--- config.mk ---
export PLATFORM = asap7
export DESIGN_NAME = int_res_addr_gen
export DESIGN_NICKNAME = d
export VERILOG_FILES = /design/src/rtl/int_res_addr_gen_pkg.sv /design/src/rtl/int_res_bank_decoder.sv /design/src/rtl/int_res_addr_gen.sv
export SDC_FILE = /design/constraint.sdc
export NUM_CORES = 1
export LEC_CHECK = 0
export BUFFER_PORTS_ARGS = -buffer_cell BUFx2_ASAP7_75t_R
export CAP_MARGIN = 20
export CORE_ASPECT_RATIO = 1.25
export CORE_UTILIZATION = 55
export CORNER = WC
export DETAILED_ROUTE_END_ITERATION = 7
export PLACE_DENSITY = 0.77
export SETUP_SLACK_MARGIN = 5.0
export SYNTH_ARGS = -nofsm -noshare
export SYNTH_HDL_FRONTEND = slang
export SYNTH_SLANG_ARGS = --single-unit
--- constraint.sdc ---
# times in ps, capacitances in fF
create_clock -name clk -period 2050 [get_ports clk]
set_input_delay 205 -clock clk [delete_from_list [all_inputs] [get_ports clk]]
set_output_delay 205 -clock clk [all_outputs]
set_load 2 [all_outputs]
--- src/rtl/int_res_addr_gen_pkg.sv ---
//==============================================================================
// Module  : int_res_addr_gen_pkg
// Brief   : Shared types and bank geometry for the intermediate-result
//           address sequencer and the memory interface bank decoder.
// Revision: 1.0 - initial release
//==============================================================================
`default_nettype none

package int_res_addr_gen_pkg;

  localparam int CIM_INT_RES_NUM_BANKS          = 4;
  localparam int CIM_INT_RES_BANK_SIZE_NUM_WORD = 14336;
  localparam int CIM_INT_RES_NUM_REGIONS        = 19;
  localparam int CIM_INT_RES_MAX_DIM            = 64;

  typedef logic [$clog2(CIM_INT_RES_NUM_BANKS)-1:0]   IntResBankIdx_t;
  typedef logic [$clog2(CIM_INT_RES_NUM_REGIONS)-1:0] RegionIdx_t;

  typedef enum logic {HORIZONTAL = 1'b0, VERTICAL = 1'b1}        Direction_t;
  typedef enum logic {SINGLE_WIDTH = 1'b0, DOUBLE_WIDTH = 1'b1}  DataWidth_t;
  typedef enum logic {FIRST_HALF = 1'b0, SECOND_HALF = 1'b1}     HalfSelect_t;

  typedef enum logic [1:0] {
    IDLE = 2'd0,
    RUN  = 2'd1,
    DONE = 2'd2
  } AddrGenState_t;

  // First flat word of bank idx; bank boundaries are multiples of the bank size.
  function automatic int bank_boundary(input int idx, input int bank_size);
    return idx * bank_size;
  endfunction

  localparam int INT_RES_BANK1_BASE = bank_boundary(1, CIM_INT_RES_BANK_SIZE_NUM_WORD);
  localparam int INT_RES_BANK2_BASE = bank_boundary(2, CIM_INT_RES_BANK_SIZE_NUM_WORD);
  localparam int INT_RES_BANK3_BASE = bank_boundary(3, CIM_INT_RES_BANK_SIZE_NUM_WORD);
  localparam int INT_RES_MEM_TOP    = bank_boundary(CIM_INT_RES_NUM_BANKS,
                                                    CIM_INT_RES_BANK_SIZE_NUM_WORD);

endpackage

`default_nettype wire

--- src/rtl/int_res_bank_decoder.sv ---
//==============================================================================
// Module  : int_res_bank_decoder
// Brief   : Combinational flat address -> (bank, bank_addr) decode by priority
//           compare against constant bank boundaries.
// Revision: 1.0 - initial release
//==============================================================================
`default_nettype none

module int_res_bank_decoder
  import int_res_addr_gen_pkg::*;
#(
  parameter int NUM_BANKS          = CIM_INT_RES_NUM_BANKS,
  parameter int BANK_SIZE_NUM_WORD = CIM_INT_RES_BANK_SIZE_NUM_WORD,
  parameter int FLAT_W             = $clog2(NUM_BANKS * BANK_SIZE_NUM_WORD) + 1,
  parameter int BANK_W             = $clog2(NUM_BANKS),
  parameter int BANK_ADDR_W        = $clog2(BANK_SIZE_NUM_WORD)
) (
  input  logic [FLAT_W-1:0]      flat,
  output logic [BANK_W-1:0]      bank,
  output logic [BANK_ADDR_W-1:0] bank_addr
);

  // Highest boundary not above flat wins; addresses past the top alias into the last bank.
  always_comb begin
    bank      = '0;
    bank_addr = BANK_ADDR_W'(flat);
    for (int i = 1; i < NUM_BANKS; i++) begin
      if (flat >= FLAT_W'(bank_boundary(i, BANK_SIZE_NUM_WORD))) begin
        bank      = BANK_W'(i);
        bank_addr = BANK_ADDR_W'(flat - FLAT_W'(bank_boundary(i, BANK_SIZE_NUM_WORD)));
      end
    end
  end

endmodule

`default_nettype wire

--- src/rtl/int_res_addr_gen.sv ---
//==============================================================================
// Module  : int_res_addr_gen
// Brief   : 2D walk address sequencer for the intermediate-result memory with a
//           programmable region base table. Optional range check enabled by
//           macro INT_RES_ADDR_RANGE_CHECK_EN.
// Revision: 1.0 - initial release
//==============================================================================
`default_nettype none

module int_res_addr_gen
  import int_res_addr_gen_pkg::*;
#(
  parameter int NUM_BANKS          = CIM_INT_RES_NUM_BANKS,
  parameter int BANK_SIZE_NUM_WORD = CIM_INT_RES_BANK_SIZE_NUM_WORD,
  parameter int NUM_REGIONS        = CIM_INT_RES_NUM_REGIONS,
  parameter int MAX_DIM            = CIM_INT_RES_MAX_DIM
) (
  input  logic                                            clk,
  input  logic                                            rst_n,
  input  logic                                            cfg_wr_en,
  input  logic [$clog2(NUM_REGIONS)-1:0]                  cfg_region,
  input  logic [$clog2(NUM_BANKS*BANK_SIZE_NUM_WORD)-1:0] cfg_base,
  input  logic                                            start,
  input  logic [$clog2(NUM_REGIONS)-1:0]                  region,
  input  Direction_t                                      direction,
  input  DataWidth_t                                      width,
  input  logic [$clog2(MAX_DIM+1)-1:0]                    num_rows,
  input  logic [$clog2(MAX_DIM+1)-1:0]                    num_cols,
  input  logic [$clog2(NUM_BANKS*BANK_SIZE_NUM_WORD)-1:0] row_stride,
  output logic                                            busy,
  output logic                                            done,
  output logic                                            out_valid,
  input  logic                                            out_ready,
  output logic [$clog2(NUM_BANKS)-1:0]                    out_bank,
  output logic [$clog2(BANK_SIZE_NUM_WORD)-1:0]           out_bank_addr,
  output HalfSelect_t                                     out_half,
  output logic                                            out_last,
  output logic                                            range_err
);

  localparam int MEM_WORDS   = NUM_BANKS * BANK_SIZE_NUM_WORD;
  localparam int ADDR_W      = $clog2(MEM_WORDS);
  localparam int DIM_W       = $clog2(MAX_DIM + 1);
  localparam int REGION_W    = $clog2(NUM_REGIONS);
  localparam int BANK_W      = $clog2(NUM_BANKS);
  localparam int BANK_ADDR_W = $clog2(BANK_SIZE_NUM_WORD);

  AddrGenState_t         state_q, state_d;
  logic [ADDR_W-1:0]     table_q [NUM_REGIONS];
  logic [ADDR_W-1:0]     table_d [NUM_REGIONS];
  logic [ADDR_W-1:0]     base_q, base_d, stride_q, stride_d;
  Direction_t            dir_q, dir_d;
  DataWidth_t            width_q, width_d;
  logic [DIM_W-1:0]      rows_q, rows_d, cols_q, cols_d, r_q, r_d, c_q, c_d;
  logic [ADDR_W:0]       row_base_q, row_base_d;
  logic                  busy_q, busy_d, done_q, done_d;
  logic                  out_valid_q, out_valid_d, out_last_q, out_last_d;
  logic [BANK_W-1:0]     out_bank_q, out_bank_d;
  logic [BANK_ADDR_W-1:0] out_bank_addr_q, out_bank_addr_d;
  HalfSelect_t           out_half_q, out_half_d;
  logic                  range_err_q, range_err_d;

  logic                  launch, load_beat, nxt_last;
  logic [ADDR_W-1:0]     start_base, eff_base, eff_stride;
  Direction_t            eff_dir;
  DataWidth_t            eff_width;
  logic [DIM_W-1:0]      eff_rows, eff_cols, nxt_r, nxt_c;
  logic [ADDR_W:0]       nxt_row_base, elem, flat;
  HalfSelect_t           nxt_half;
  logic [BANK_W-1:0]     dec_bank, beat_bank;
  logic [BANK_ADDR_W-1:0] dec_addr, beat_addr;
  logic                  beat_oor;

  int_res_bank_decoder #(
    .NUM_BANKS          (NUM_BANKS),
    .BANK_SIZE_NUM_WORD (BANK_SIZE_NUM_WORD),
    .FLAT_W             (ADDR_W + 1),
    .BANK_W             (BANK_W),
    .BANK_ADDR_W        (BANK_ADDR_W)
  ) u_decoder (
    .flat      (flat),
    .bank      (dec_bank),
    .bank_addr (dec_addr)
  );

  // Walk parameters come straight from the inputs on the launch cycle, latched copies afterwards.
  always_comb begin
    launch     = (state_q == IDLE) && start;
    start_base = (region < REGION_W'(NUM_REGIONS)) ? table_q[region] : '0;
    eff_base   = launch ? start_base : base_q;
    eff_stride = launch ? row_stride : stride_q;
    eff_dir    = launch ? direction  : dir_q;
    eff_width  = launch ? width      : width_q;
    eff_rows   = launch ? num_rows   : rows_q;
    eff_cols   = launch ? num_cols   : cols_q;

    nxt_r        = r_q;
    nxt_c        = c_q;
    nxt_half     = out_half_q;
    nxt_row_base = row_base_q;
    if (launch) begin
      nxt_r        = '0;
      nxt_c        = '0;
      nxt_half     = FIRST_HALF;
      nxt_row_base = '0;
    end else if (eff_width == DOUBLE_WIDTH && out_half_q == FIRST_HALF) begin
      nxt_half = SECOND_HALF;
    end else begin
      nxt_half = FIRST_HALF;
      if (eff_dir == HORIZONTAL) begin
        if (c_q == eff_cols - DIM_W'(1)) begin
          nxt_c        = '0;
          nxt_r        = r_q + DIM_W'(1);
          nxt_row_base = row_base_q + {1'b0, eff_stride};
        end else begin
          nxt_c = c_q + DIM_W'(1);
        end
      end else begin
        if (r_q == eff_rows - DIM_W'(1)) begin
          nxt_r        = '0;
          nxt_row_base = '0;
          nxt_c        = c_q + DIM_W'(1);
        end else begin
          nxt_r        = r_q + DIM_W'(1);
          nxt_row_base = row_base_q + {1'b0, eff_stride};
        end
      end
    end

    elem     = nxt_row_base + (ADDR_W + 1)'(nxt_c);
    flat     = {1'b0, eff_base}
             + ((eff_width == DOUBLE_WIDTH) ? {elem[ADDR_W-1:0], 1'b0} : elem)
             + {{ADDR_W{1'b0}}, nxt_half == SECOND_HALF};
    nxt_last = (nxt_r == eff_rows - DIM_W'(1)) && (nxt_c == eff_cols - DIM_W'(1)) &&
               (eff_width == SINGLE_WIDTH || nxt_half == SECOND_HALF);

`ifdef INT_RES_ADDR_RANGE_CHECK_EN
    beat_oor  = flat >= (ADDR_W + 1)'(MEM_WORDS);
    beat_bank = beat_oor ? BANK_W'(NUM_BANKS - 1) : dec_bank;
    beat_addr = beat_oor ? BANK_ADDR_W'(BANK_SIZE_NUM_WORD - 1) : dec_addr;
`else
    beat_oor  = 1'b0;
    beat_bank = dec_bank;
    beat_addr = dec_addr;
`endif
  end

  always_comb begin
    table_d = table_q;
    if (cfg_wr_en && cfg_region < REGION_W'(NUM_REGIONS)) table_d[cfg_region] = cfg_base;

    state_d         = state_q;
    base_d          = base_q;
    stride_d        = stride_q;
    dir_d           = dir_q;
    width_d         = width_q;
    rows_d          = rows_q;
    cols_d          = cols_q;
    r_d             = r_q;
    c_d             = c_q;
    row_base_d      = row_base_q;
    out_valid_d     = out_valid_q;
    out_last_d      = out_last_q;
    out_bank_d      = out_bank_q;
    out_bank_addr_d = out_bank_addr_q;
    out_half_d      = out_half_q;
    range_err_d     = range_err_q;
    load_beat       = 1'b0;

    case (state_q)
      IDLE: begin
        if (start) begin
          base_d   = start_base;
          stride_d = row_stride;
          dir_d    = direction;
          width_d  = width;
          rows_d   = num_rows;
          cols_d   = num_cols;
          if (num_rows == '0 || num_cols == '0) begin
            state_d = DONE;
          end else begin
            state_d   = RUN;
            load_beat = 1'b1;
          end
        end
      end
      RUN: begin
        if (out_valid_q && out_ready) begin
          if (out_last_q) begin
            state_d     = DONE;
            out_valid_d = 1'b0;
            out_last_d  = 1'b0;
          end else begin
            load_beat = 1'b1;
          end
        end
      end
      DONE:    state_d = IDLE;
      default: state_d = IDLE;
    endcase

    if (load_beat) begin
      r_d             = nxt_r;
      c_d             = nxt_c;
      row_base_d      = nxt_row_base;
      out_valid_d     = 1'b1;
      out_last_d      = nxt_last;
      out_bank_d      = beat_bank;
      out_bank_addr_d = beat_addr;
      out_half_d      = nxt_half;
      if (beat_oor) range_err_d = 1'b1;
    end

    done_d = (state_d == DONE);
    busy_d = (state_d != IDLE);
  end

  always_ff @(posedge clk) begin
    if (!rst_n) begin
      state_q         <= IDLE;
      table_q         <= '{default: '0};
      base_q          <= '0;
      stride_q        <= '0;
      dir_q           <= HORIZONTAL;
      width_q         <= SINGLE_WIDTH;
      rows_q          <= '0;
      cols_q          <= '0;
      r_q             <= '0;
      c_q             <= '0;
      row_base_q      <= '0;
      busy_q          <= 1'b0;
      done_q          <= 1'b0;
      out_valid_q     <= 1'b0;
      out_last_q      <= 1'b0;
      out_bank_q      <= '0;
      out_bank_addr_q <= '0;
      out_half_q      <= FIRST_HALF;
      range_err_q     <= 1'b0;
    end else begin
      state_q         <= state_d;
      table_q         <= table_d;
      base_q          <= base_d;
      stride_q        <= stride_d;
      dir_q           <= dir_d;
      width_q         <= width_d;
      rows_q          <= rows_d;
      cols_q          <= cols_d;
      r_q             <= r_d;
      c_q             <= c_d;
      row_base_q      <= row_base_d;
      busy_q          <= busy_d;
      done_q          <= done_d;
      out_valid_q     <= out_valid_d;
      out_last_q      <= out_last_d;
      out_bank_q      <= out_bank_d;
      out_bank_addr_q <= out_bank_addr_d;
      out_half_q      <= out_half_d;
      range_err_q     <= range_err_d;
    end
  end

  assign busy          = busy_q;
  assign done          = done_q;
  assign out_valid     = out_valid_q;
  assign out_last      = out_last_q;
  assign out_bank      = out_bank_q;
  assign out_bank_addr = out_bank_addr_q;
  assign out_half      = out_half_q;
  assign range_err     = range_err_q;

endmodule

`default_nettype wire

# [After elaboration in Yosys (flattened, before gate mapping)]
# Cells that the tools add are included.
[word_totals] register_bits=406 inputBits=63 output_inout_bits=22 elab_cells=138
[op_classes] add_sub_neg=11 n_lt_le_gt_ge=8 eq_ne=6 muxes=54 bitwise=4 reduce_logical=19
[op_table] cell="304-bit bitwise mux" count=1
[op_table] cell="17-bit 2-to-1 mux" count=6
[op_table] cell="16-bit 2-to-1 mux" count=6
[op_table] cell="7-bit 2-to-1 mux" count=12
[op_table] cell="16-bit binary-select mux with 5-bit select" count=1
[op_table] cell="16-bit demux with 5-bit select" count=1
[op_table] cell="14-bit 2-to-1 mux" count=3
[op_table] cell="14-bit subtractor (second input constant)" count=3
[op_table] cell="7-bit equality test" count=4
[op_table] cell="16-bit by 17-bit adder with 17-bit output" count=1
[op_table] cell="17-bit by 1-bit adder with 17-bit output" count=1
[op_table] cell="17-bit by 16-bit adder with 17-bit output" count=1
[op_table] cell="17-bit by 7-bit adder with 17-bit output" count=1
[op_table] cell="17-bit by 14-bit greater-or-equal comparator with 1-bit output (second input constant)" count=1
[op_table] cell="17-bit by 15-bit greater-or-equal comparator with 1-bit output (second input constant)" count=1
[op_table] cell="17-bit by 16-bit greater-or-equal comparator with 1-bit output (second input constant)" count=1
[op_table] cell="1-bit 2-to-1 mux" count=16
[op_table] cell="7-bit by 1-bit adder with 7-bit output (second input constant)" count=2
[op_table] cell="7-bit logical NOT" count=2
[op_table] cell="7-bit by 1-bit subtractor with 7-bit output (second input constant)" count=2
[op_table] cell="6-bit greater-or-equal comparator (second input constant)" count=2
[op_table] cell="2-bit 2-to-1 mux" count=6
[op_table] cell="5-bit inverter with 6-bit output" count=2
[op_table] cell="5-bit < comparator (second input constant)" count=2
[op_table] cell="12 further kinds" count=24

# [Depth between registers and ports, before layout]
# Gate-level depths: netlist (run 1).
[depth] word_depth=17 ltp_mapped=45 mapped_depth_nobuf=29

# [Hierarchy]
# A second synthesis (run 1) with hierarchy kept.
[unflattened] hier_cells=3363 hier_area_um2=396.518
[modules_own_cells] module="int_res_addr_gen" instances=1 cells_each=3309 area_per_inst_um2=391.560 seq_area_each_um2=118.098
[modules_own_cells] module="int_res_bank_decoder" instances=1 cells_each=54 area_per_inst_um2=4.957 seq_area_each_um2=0.000

# [Least setup slack after synthesis (run 1)]
# Ideal clock, no wire load.
[synth_timing] path_type="in2reg" start="in start" end="reg out_bank_addr_q[12] (netlist: out_bank_addr[12])" setup_time_ps=27.6 arrival_ps=2127.1 required_time_ps=2022.4 setup_slack_ps=-104.7 stages=44 n_path_buf=17 path_cell_list="NAND3x1 BUFx6f BUFx12f BUFx6f BUFx4f BUFx4f BUFx4f BUFx2 BUFx2 BUFx2 BUFx2 BUFx2 BUFx2 BUFx2 AO21x1 BUFx2 FAx1 OR3x1 (+8 left out) BUFx2 XNOR2x1 OR3x1 AOI211x1 OA211x2 BUFx6f OR3x1 NAND3x1 XNOR2x2 AO21x1 OR3x1 OA21x2 XNOR2x2 AOI211x1 OAI22x1 XNOR2x1 OA211x2 BUFx2"
[synth_via] elab_chain_len=16 elab_cells_between_ends=40 classes_between="add/sub (9); order compare (3); eq/ne (2); mux (24); reduce/logical (2)"
[synth_lines] item="from (decl)" line="int_res_addr_gen.sv:23" text="input logic start,"
[synth_lines] item="1-bit logical AND" line="int_res_addr_gen.sv:88" text="launch = (state_q == IDLE) && start;"
[synth_lines] item="7-bit 2-to-1 mux, on equally long branches" line="int_res_addr_gen.sv:95, int_res_addr_gen.sv:94"
[synth_lines] item="7-bit by 1-bit subtractor with 7-bit output, on equally long branches" line="int_res_addr_gen.sv:111, int_res_addr_gen.sv:119"
[synth_lines] item="7-bit equality test, on equally long branches" line="int_res_addr_gen.sv:111, int_res_addr_gen.sv:119"
[synth_lines] item="17-bit 2-to-1 mux (tied with other cells)" line="int_res_addr_gen.sv:111" text="if (c_q == eff_cols - DIM_W'(1)) begin"
[synth_lines] item="17-bit 2-to-1 mux / 7-bit 2-to-1 mux (equally long branches)" line="int_res_addr_gen.sv:110" text="if (eff_dir == HORIZONTAL) begin"
[synth_lines] item="17-bit 2-to-1 mux / 7-bit 2-to-1 mux (equally long branches)" line="int_res_addr_gen.sv:106" text="end else if (eff_width == DOUBLE_WIDTH && out_half_q == FIRST_HALF) begin"
[synth_lines] item="17-bit 2-to-1 mux / 7-bit 2-to-1 mux (equally long branches)" line="int_res_addr_gen.sv:101" text="if (launch) begin"
[synth_lines] item="17-bit by 7-bit adder with 17-bit output" line="int_res_addr_gen.sv:130" text="elem = nxt_row_base + (ADDR_W + 1)'(nxt_c);"
[synth_lines] item="17-bit 2-to-1 mux" line="int_res_addr_gen.sv:132" text="+ ((eff_width == DOUBLE_WIDTH) ? {elem[ADDR_W-1:0], 1'b0} : elem)"
[synth_lines] item="16-bit by 17-bit adder with 17-bit output" line="int_res_addr_gen.sv:132"
[synth_lines] item="17-bit by 1-bit adder with 17-bit output" line="int_res_addr_gen.sv:133" text="+ {{ADDR_W{1'b0}}, nxt_half == SECOND_HALF};"
[synth_lines] item="14-bit subtractor / 17-bit by 14-bit greater-or-equal comparator with 1-bit output (equally long branches)" line="int_res_bank_decoder.sv:30, int_res_bank_decoder.sv:28"
[synth_lines] item="14-bit 2-to-1 mux (3 in series)" line="int_res_bank_decoder.sv:28" text="if (flat >= FLAT_W'(bank_boundary(i, BANK_SIZE_NUM_WORD))) begin"
[synth_lines] item="to (signal assigned)" line="int_res_addr_gen.sv:256" text="out_bank_addr_q <= out_bank_addr_d;"
[synth_lines] item="to (decl)" line="int_res_addr_gen.sv:59" text="logic [BANK_ADDR_W-1:0] out_bank_addr_q, out_bank_addr_d;"
# Parallel ways exist; a longest one is shown, timed or not.
# A chain may end at the register's enable or synchronous reset.

# [Worst setup path after layout (run 1)]
[layout_timing] start="reg state_q[1]" end="reg out_bank_addr_q[13] (netlist: out_bank_addr[13])"
[layout_via] elab_chain_len=17 elab_cells_between_ends=41 classes_between="add/sub (9); order compare (3); eq/ne (3); mux (23); reduce/logical (3)"
[layout_lines] item="from (decl)" line="int_res_addr_gen.sv:48" text="AddrGenState_t state_q, state_d;"
[layout_lines] item="from (signal assigned)" line="int_res_addr_gen.sv:240" text="state_q <= state_d;"
[layout_lines] item="2-bit logical NOT" line="int_res_addr_gen.sv:88, int_res_addr_gen.sv:170"
[layout_lines] item="1-bit logical AND" line="int_res_addr_gen.sv:88"
[layout_lines] item="7-bit 2-to-1 mux, on equally long branches" line="int_res_addr_gen.sv:95, int_res_addr_gen.sv:94"
[layout_lines] item="7-bit by 1-bit subtractor with 7-bit output, on equally long branches" line="int_res_addr_gen.sv:111, int_res_addr_gen.sv:119"
[layout_lines] item="7-bit equality test, on equally long branches" line="int_res_addr_gen.sv:111, int_res_addr_gen.sv:119"
[layout_lines] item="17-bit 2-to-1 mux (tied with other cells)" line="int_res_addr_gen.sv:111"
[layout_lines] item="17-bit 2-to-1 mux / 7-bit 2-to-1 mux (equally long branches)" line="int_res_addr_gen.sv:110"
[layout_lines] item="17-bit 2-to-1 mux / 7-bit 2-to-1 mux (equally long branches)" line="int_res_addr_gen.sv:106"
[layout_lines] item="17-bit 2-to-1 mux / 7-bit 2-to-1 mux (equally long branches)" line="int_res_addr_gen.sv:101"
[layout_lines] item="17-bit by 7-bit adder with 17-bit output" line="int_res_addr_gen.sv:130"
[layout_lines] item="17-bit 2-to-1 mux" line="int_res_addr_gen.sv:132"
[layout_lines] item="16-bit by 17-bit adder with 17-bit output" line="int_res_addr_gen.sv:132"
[layout_lines] item="17-bit by 1-bit adder with 17-bit output" line="int_res_addr_gen.sv:133"
[layout_lines] item="14-bit subtractor / 17-bit by 14-bit greater-or-equal comparator with 1-bit output (equally long branches)" line="int_res_bank_decoder.sv:30, int_res_bank_decoder.sv:28"
[layout_lines] item="14-bit 2-to-1 mux (3 in series)" line="int_res_bank_decoder.sv:28"
# Parallel ways exist; a longest one is shown, timed or not.

==> results of run 1 <==
kinds of logic (layout without fill, tap and decap cells):
| kind of cell | count (synthesis) | in the layout | synth area share [%] |
|---|---|---|---|
| AO/OA/AOI/OAI | 1068 | 1068 | 30.7 |
| AND/OR/NAND/NOR | 985 | 985 | 22.4 |
| buffers and inverters | 844 | 378 | 14.1 |
| flip-flops | 405 | 405 | 29.4 |
| XOR/XNOR | 63 | 63 | 2.54 |
| adder cells (fa/ha/maj) | 24 | 24 | 0.930 |
| other | 1 | 1 | 0.0109 |
path summary, 6_finish.rpt:
check | start | end | slack (ps) | cells past startpoint
max | state_q[1] | out_bank_addr[13] | 300 | 30
min | cols_q[5] | cols_q[5] | 100 | 2
max reg2reg | state_q[1] | out_bank_addr[13] | 300 | 30
min reg2reg | cols_q[5] | cols_q[5] | 100 | 2
worst min-delay path: cells and delay by family (launching register included):
kind | cells | cell delay, ps
DFF | 1 | 74
and+or+nand+nor | 2 | 46
registers in the layout (all words and copies together) (netlist names):
register / flops
rows_q: 7
out_bank: 2
width_q: 1
out_bank_addr: 14
out_valid: 1
cols_q: 7
table_q: 304
r_q: 7
c_q: 7
state_q: 2
row_base_q: 17
stride_q: 16
out_last: 1
dir_q: 1
out_half: 1
base_q: 16
busy: 1
power breakdown:
| group | total, mW | switching, mW | leakage, nW | internal [mW] |
|---|---|---|---|---|
| sequential | 0.200 | 0.00527 | 1050 | 0.194 |
| combinational | 0.154 | 0.0817 | 3460 | 0.0691 |
| clock | 0.144 | 0.0676 | 212 | 0.0758 |
| total | 0.498 | 0.155 | 4720 | 0.339 |
layer usage:
metal | up-vias | share of wire, % | wire, um
M1 | 10500 | - | -
M7 | - | 0 | 0
M6 | 0 | 0 | 0
M5 | 0 | 2.4 | 199
M3 | 1815 | 54 | 4460
M2 | 15500 | 35 | 2870
M4 | 143 | 9.3 | 775
through the flow:
step / util (%) / setup WS [ps]
2_1_floorplan: - / 6.34
4_1_cts: 52.7 / 329
3_5_place_dp: 51.3 / 217
6_report: 52.7 / 300
5_1_grt: 52.7 / 258
3_3_place_gp: 51.3 / 245
cells in the mapped netlist, drive strengths merged, types with 3 or more instances:
| library cell | count |
|---|---|
| AO21 | 258 |
| OR5 | 10 |
| OR4 | 33 |
| AND4 | 28 |
| AND3 | 73 |
| OAI21 | 60 |
| AND5 | 6 |
| NAND2 | 450 |
| AND2 | 145 |
| XNOR2 | 53 |
| OA31 | 7 |
| XOR2 | 10 |
| FA | 8 |
| AO221 | 28 |
| AOI221 | 11 |
| AO22 | 7 |
| AO32 | 14 |
| AOI21 | 23 |
| INV | 212 |
| NAND3 | 19 |
| OA22 | 3 |
| AO31 | 9 |
| OR2 | 60 |
| OR3 | 84 |
| OAI22 | 25 |
| OA211 | 490 |
| AOI211 | 15 |
| AOI22 | 9 |
| OA21 | 93 |
| BUF | 632 |
| DFFHQN | 405 |
| AO211 | 12 |
| NOR3 | 10 |
| MAJ | 16 |
| NOR2 | 67 |
area by class of cell:
type                            count  area [um^2]
Sequential cell                   405          118
Clock inverter                      8         1.30
Tie cell                            1       0.0437
Timing Repair Buffer              125         9.72
Clock buffer                       33         9.05
Fill cell                        3511          341
Multi-Input combinational cell   2140          227
Inverter                          212         9.32
Tap cell                          222         6.47
==> out/metrics.cfg, run 1 <==
[global_routing]
grt_use_m4_pct = 1.64
grt_max_degree = 148
grt_util_m2_pct = 25.4
grt_pass1_vias = 24900
grt-ovfl-total = 0
grt_pass1_wl_um = 12800
track_usage_pct = 11.5
top_usage_layer = M3
grt_use_m3_pct = 26.1

[placement]
numPortBuffers = 83
dp_hpwl_um = 5620
gp_congestion = 0.604
dpl_cell_area_um2 = 370
place_inst = 3105

[pwr]
total_power_mw = 0.498
power_density_nw_per_um2 = 1310
vdd_drop_max_uv = 632
leakage_nw = 4720

[route]
drt_iter0_drc = 792
viasPerCell = 8.89
drt-pass1-iter-count = 4
num_vias = 28000
ant_nets = 0
wl_per_cell_um = 2.64
drc_errors = 0
drt-total-wl_um = 8310

[status]
status = completed

[critical_path]
cp.required_ps = 2179
crit_buf_inv = 1
crit_family = simple AND/OR/NAND/NOR gates
critPathMaxFanout = 80
cp_common_cell = XNOR2x2
crit_path_top_delay_cell = DFFHQNx1
critPathCaptureType = flip-flop
worstPathArrival_ps = 1878
setup.worst_path.class = reg -> reg
cp_slowest_stage_delay_ps = 109
cp-start-kind = flip-flop

[clocking]
cts_buffers = 23
clkLatencyLatePin_ps = 145
clock_sinks = 405
cts_root_buffer = BUFx8
cts_tree = built
cts_hold_buf = 0
cts_resized = 0
clkTransAtPathRegs_ps = 26
cts_setup_buffers = 0
clk_path_buf_depth = 3
htree_num_levels = 1

[synthesis]
yosys.area.top_type_share_pct = 29.4
ys_top_cells_by_area = DFFHQNx1, OA211x2, BUFx2
yosys.area.top_type = DFFHQNx1
netlist_area_um2 = 401
seq_area_frac_synth_pct = 29.4
synth.distinct_cells = 49
syn_avg_cell_area_um2 = 0.118
ys_async_sr_fraction_pct = 0
synth_warnings = 1
ys_ff_latch = 405
ys.flop_type = DFFHQNx1
syn_nets = 3461
syn_inst = 3390

[floorplanning]
rows = 111
die_w_um = 26.2
io_pins = 85
die_y_um = 32.2
core_area_um2 = 722
initial_core_util_pct = 55.6
die_area_um2 = 842

[sta]
maxSlewHeadroom_pct = 18.8
period_share_pct = 85.3
setup_tns_ps = 0
finalMaxSlewViolations = 0
skew_ps = 19.4
clock.fmax_mhz = 572
setup_viol = 0
hold_ws_ps = 99.9
period_minus_slack_ps = 1750
rsz0062_at_grt = false
hold_viol = 0
worstMarginPinSlew_ps = 260

[flow_run]
drv_cap = 0

[layout]
layout_commonest_cell = OA211x2
stdcell_area_um2 = 381
layout-drive-gt1-share_pct = 36.6
syn2layout_area_growth_pct = -5.11
nNetsFinal = 2979
final_cell_mix = OA211x2, NAND2x1, DFFHQNx1
diodes = 0
fin_cells = 3146

[min_path]
hold_class = reg -> reg

Power figures use the tool's default switching activity.
==> run 2, diff against run 1 <==
--- a/config.mk
+++ b/config.mk
@@ -8,10 +8,11 @@
 export BUFFER_PORTS_ARGS = -buffer_cell BUFx2_ASAP7_75t_R
 export CAP_MARGIN = 20
 export CORE_ASPECT_RATIO = 1.25
+export CORE_MARGIN = 0.75
 export CORE_UTILIZATION = 55
 export CORNER = WC
 export DETAILED_ROUTE_END_ITERATION = 7
-export PLACE_DENSITY = 0.77
+export PLACE_DENSITY = 0.74
 export SETUP_SLACK_MARGIN = 5.0
 export SYNTH_ARGS = -nofsm -noshare
 export SYNTH_HDL_FRONTEND = slang
==> constraint.sdc (replaced) <==
# times in ps, capacitances in fF
create_clock -name clk -period 2240 [get_ports clk]
set_input_delay 224 -clock clk [delete_from_list [all_inputs] [get_ports clk]]
set_output_delay 224 -clock clk [all_outputs]
set_load 2 [all_outputs]
==> out/metrics.cfg, run 2 (same netlist as run 1, synthesis figures left out) <==
[placement]
numPortBuffers = 83  ; unchanged
dpl_cell_area_um2 = 370  ; about the same
post-place-ws_ps = 355  ; +138 ps
gp_congestion = 0.605  ; +0.15%
place_inst = 3106  ; +0.032%
dp_hpwl_um = 5560  ; -1.1%

[flow_run]
drv_cap = 0  ; unchanged

[critical_path]
critPathMaxFanout = 64  ; -20%
cp_slowest_stage_delay_ps = 114  ; +5 ps
critPathCaptureType = flip-flop
cp-start-kind = flip-flop
setup.worst_path.class = reg -> reg
r2r_cells = 30  ; unchanged
cp.required_ps = 2367  ; +189 ps
worstPathArrival_ps = 1914  ; +36 ps
rr_endpoint = out_bank_addr[13]
crit_path_top_delay_cell = NAND3x1
r2r_slack_ps = 453  ; +153 ps
timing.rr.start = state_q[1]

[status]
status = completed

[sta]
rsz0062_at_grt = false
maxSlewHeadroom_pct = 12.1  ; -6.7 points
worstMarginPinSlew_ps = 281  ; +21.4 ps
postLayoutSetupSlackWorst_ps = 453  ; +153 ps
skew_ps = 17.0  ; -2.33 ps
setup_tns_ps = 0  ; unchanged
hold_ws_ps = 97.5  ; -2.48 ps
hold_viol = 0  ; unchanged
period_minus_slack_ps = 1787  ; +37.2 ps
finalMaxSlewViolations = 0  ; unchanged
clock.fmax_mhz = 560  ; -2.1%
period_share_pct = 79.8  ; -5.6 points
setup_viol = 0  ; unchanged

[global_routing]
track_usage_pct = 11.8  ; +0.32 points
grt_pass1_vias = 25000  ; +0.64%
grt-ovfl-total = 0  ; unchanged
grt_max_degree = 109  ; -26%
grt_pass1_wl_um = 12800  ; -0.23%

[clocking]
cts_hold_buf = 0  ; unchanged
cts_resized = 0  ; unchanged
clock_sinks = 405  ; unchanged
clkLatencyLatePin_ps = 144  ; about the same
clkTransAtPathRegs_ps = 26  ; about the same
cts_setup_buffers = 0  ; unchanged
htree_num_levels = 1  ; unchanged
cts_tree = built
cts_root_buffer = BUFx8
clk_path_buf_depth = 3  ; unchanged
cts_buffers = 24  ; +4.3%

[route]
wl_per_cell_um = 2.62  ; -0.83%
ant_nets = 0  ; unchanged
drc_errors = 0  ; unchanged
num_vias = 27600  ; -1.4%
drt-total-wl_um = 8240  ; -0.83%
drt_iter0_drc = 811  ; +2.4%
drt-pass1-iter-count = 4  ; unchanged
viasPerCell = 8.77  ; -1.4%

[layout]
top_register = table_q
final_cell_mix = OA211x2, NAND2x1, DFFHQNx1
largest_reg_flops = 304  ; unchanged
utilization_pct = 52.6  ; -0.11 points
reg_top3 = table_q x304, row_base_q x17
layout_commonest_cell = OA211x2
diodes = 0  ; unchanged
fin_cells = 3146  ; unchanged
layout-drive-gt1-share_pct = 36.6  ; about the same
stdcell_area_um2 = 381  ; about the same
nNetsFinal = 2981  ; +0.067%
syn2layout_area_growth_pct = -5.10  ; about the same

[floorplanning]
die_area_um2 = 813  ; -3.4%
die_y_um = 31.7  ; -1.6%
rows = 111  ; unchanged
initial_core_util_pct = 55.5  ; -0.12 points
core_area_um2 = 723  ; +0.22%
die_w_um = 25.7  ; -1.9%
io_pins = 85  ; unchanged

[pwr]
power_density_nw_per_um2 = 1190  ; -8.8%
total_power_mw = 0.454  ; -8.8%
leakage_nw = 4720  ; about the same
vdd_drop_max_uv = 661  ; +4.5%

[min_path]
worstHoldEndpoint = cols_q[5]
hp-start = cols_q[5]
min_path_cells = 2  ; unchanged
hold_class = reg -> reg

[run 2: cell types whose count changed in the layout (fill, tap and decap cells not counted), moves of 2 or more]
cell / previous run / this run
BUFx6f: 1 / 3
BUFx3: 3 / 7
BUFx5: 6 / 2
INVx3: 4 / 2
[run 2: cell type report]
cell class / instances / area, um^2
Fill cell: 3649 / 343
Multi-Input combinational cell: 2140 / 227
Sequential cell: 405 / 118
Timing Repair Buffer: 126 / 9.83
Inverter: 212 / 9.32
Clock buffer: 33 / 8.85
Tap cell: 222 / 6.47
Clock inverter: 7 / 1.46
Tie cell: 1 / 0.0437
[run 2: worst max path at each step]
stage	startpoint	slack [ps]	cells after the start	endpoint
5_1_grt	state_q[1]	423	30	out_bank_addr[13]
2_1_floorplan	start	66	44	out_bank_addr[12]
6_report	state_q[1]	453	30	out_bank_addr[13]
3_3_place_gp	start	386	31	out_bank_addr[13]
4_1_cts	state_q[1]	489	30	out_bank_addr[13]
3_5_place_dp	start	355	31	out_bank_addr[13]
[run 2: per-layer routing]
metal / share of wire, % / up-vias / global-route usage, % / routed length [um]
M1: - / 10500 / - / -
M2: 35 / 15400 / 25.7 / 2910
M3: 55 / 1504 / 27.4 / 4510
M4: 7.8 / 141 / 1.48 / 645
M5: 2.0 / 4 / 1.83 / 162
M6: 0 / 0 / 0 / 0
M7: 0 / - / 0 / 0
[run 2: critical path: cells and delay by family, from the launching register on]
kind | cells | cell delay [ps]
flip-flops | 1 | 110
adder cells (fa/ha/maj) | 3 | 134
buffers and inverters | 1 | 93
XOR/XNOR | 4 | 233
AND/OR/NAND/NOR | 15 | 763
AO/OA/AOI/OAI | 7 | 391
[run 2: power breakdown]
group	switching [mW]	total [mW]	internal, mW	leakage [nW]
Clock	0.0621	0.130	0.0673	206
Combinational	0.0744	0.141	0.0632	3470
Sequential	0.00478	0.183	0.178	1050
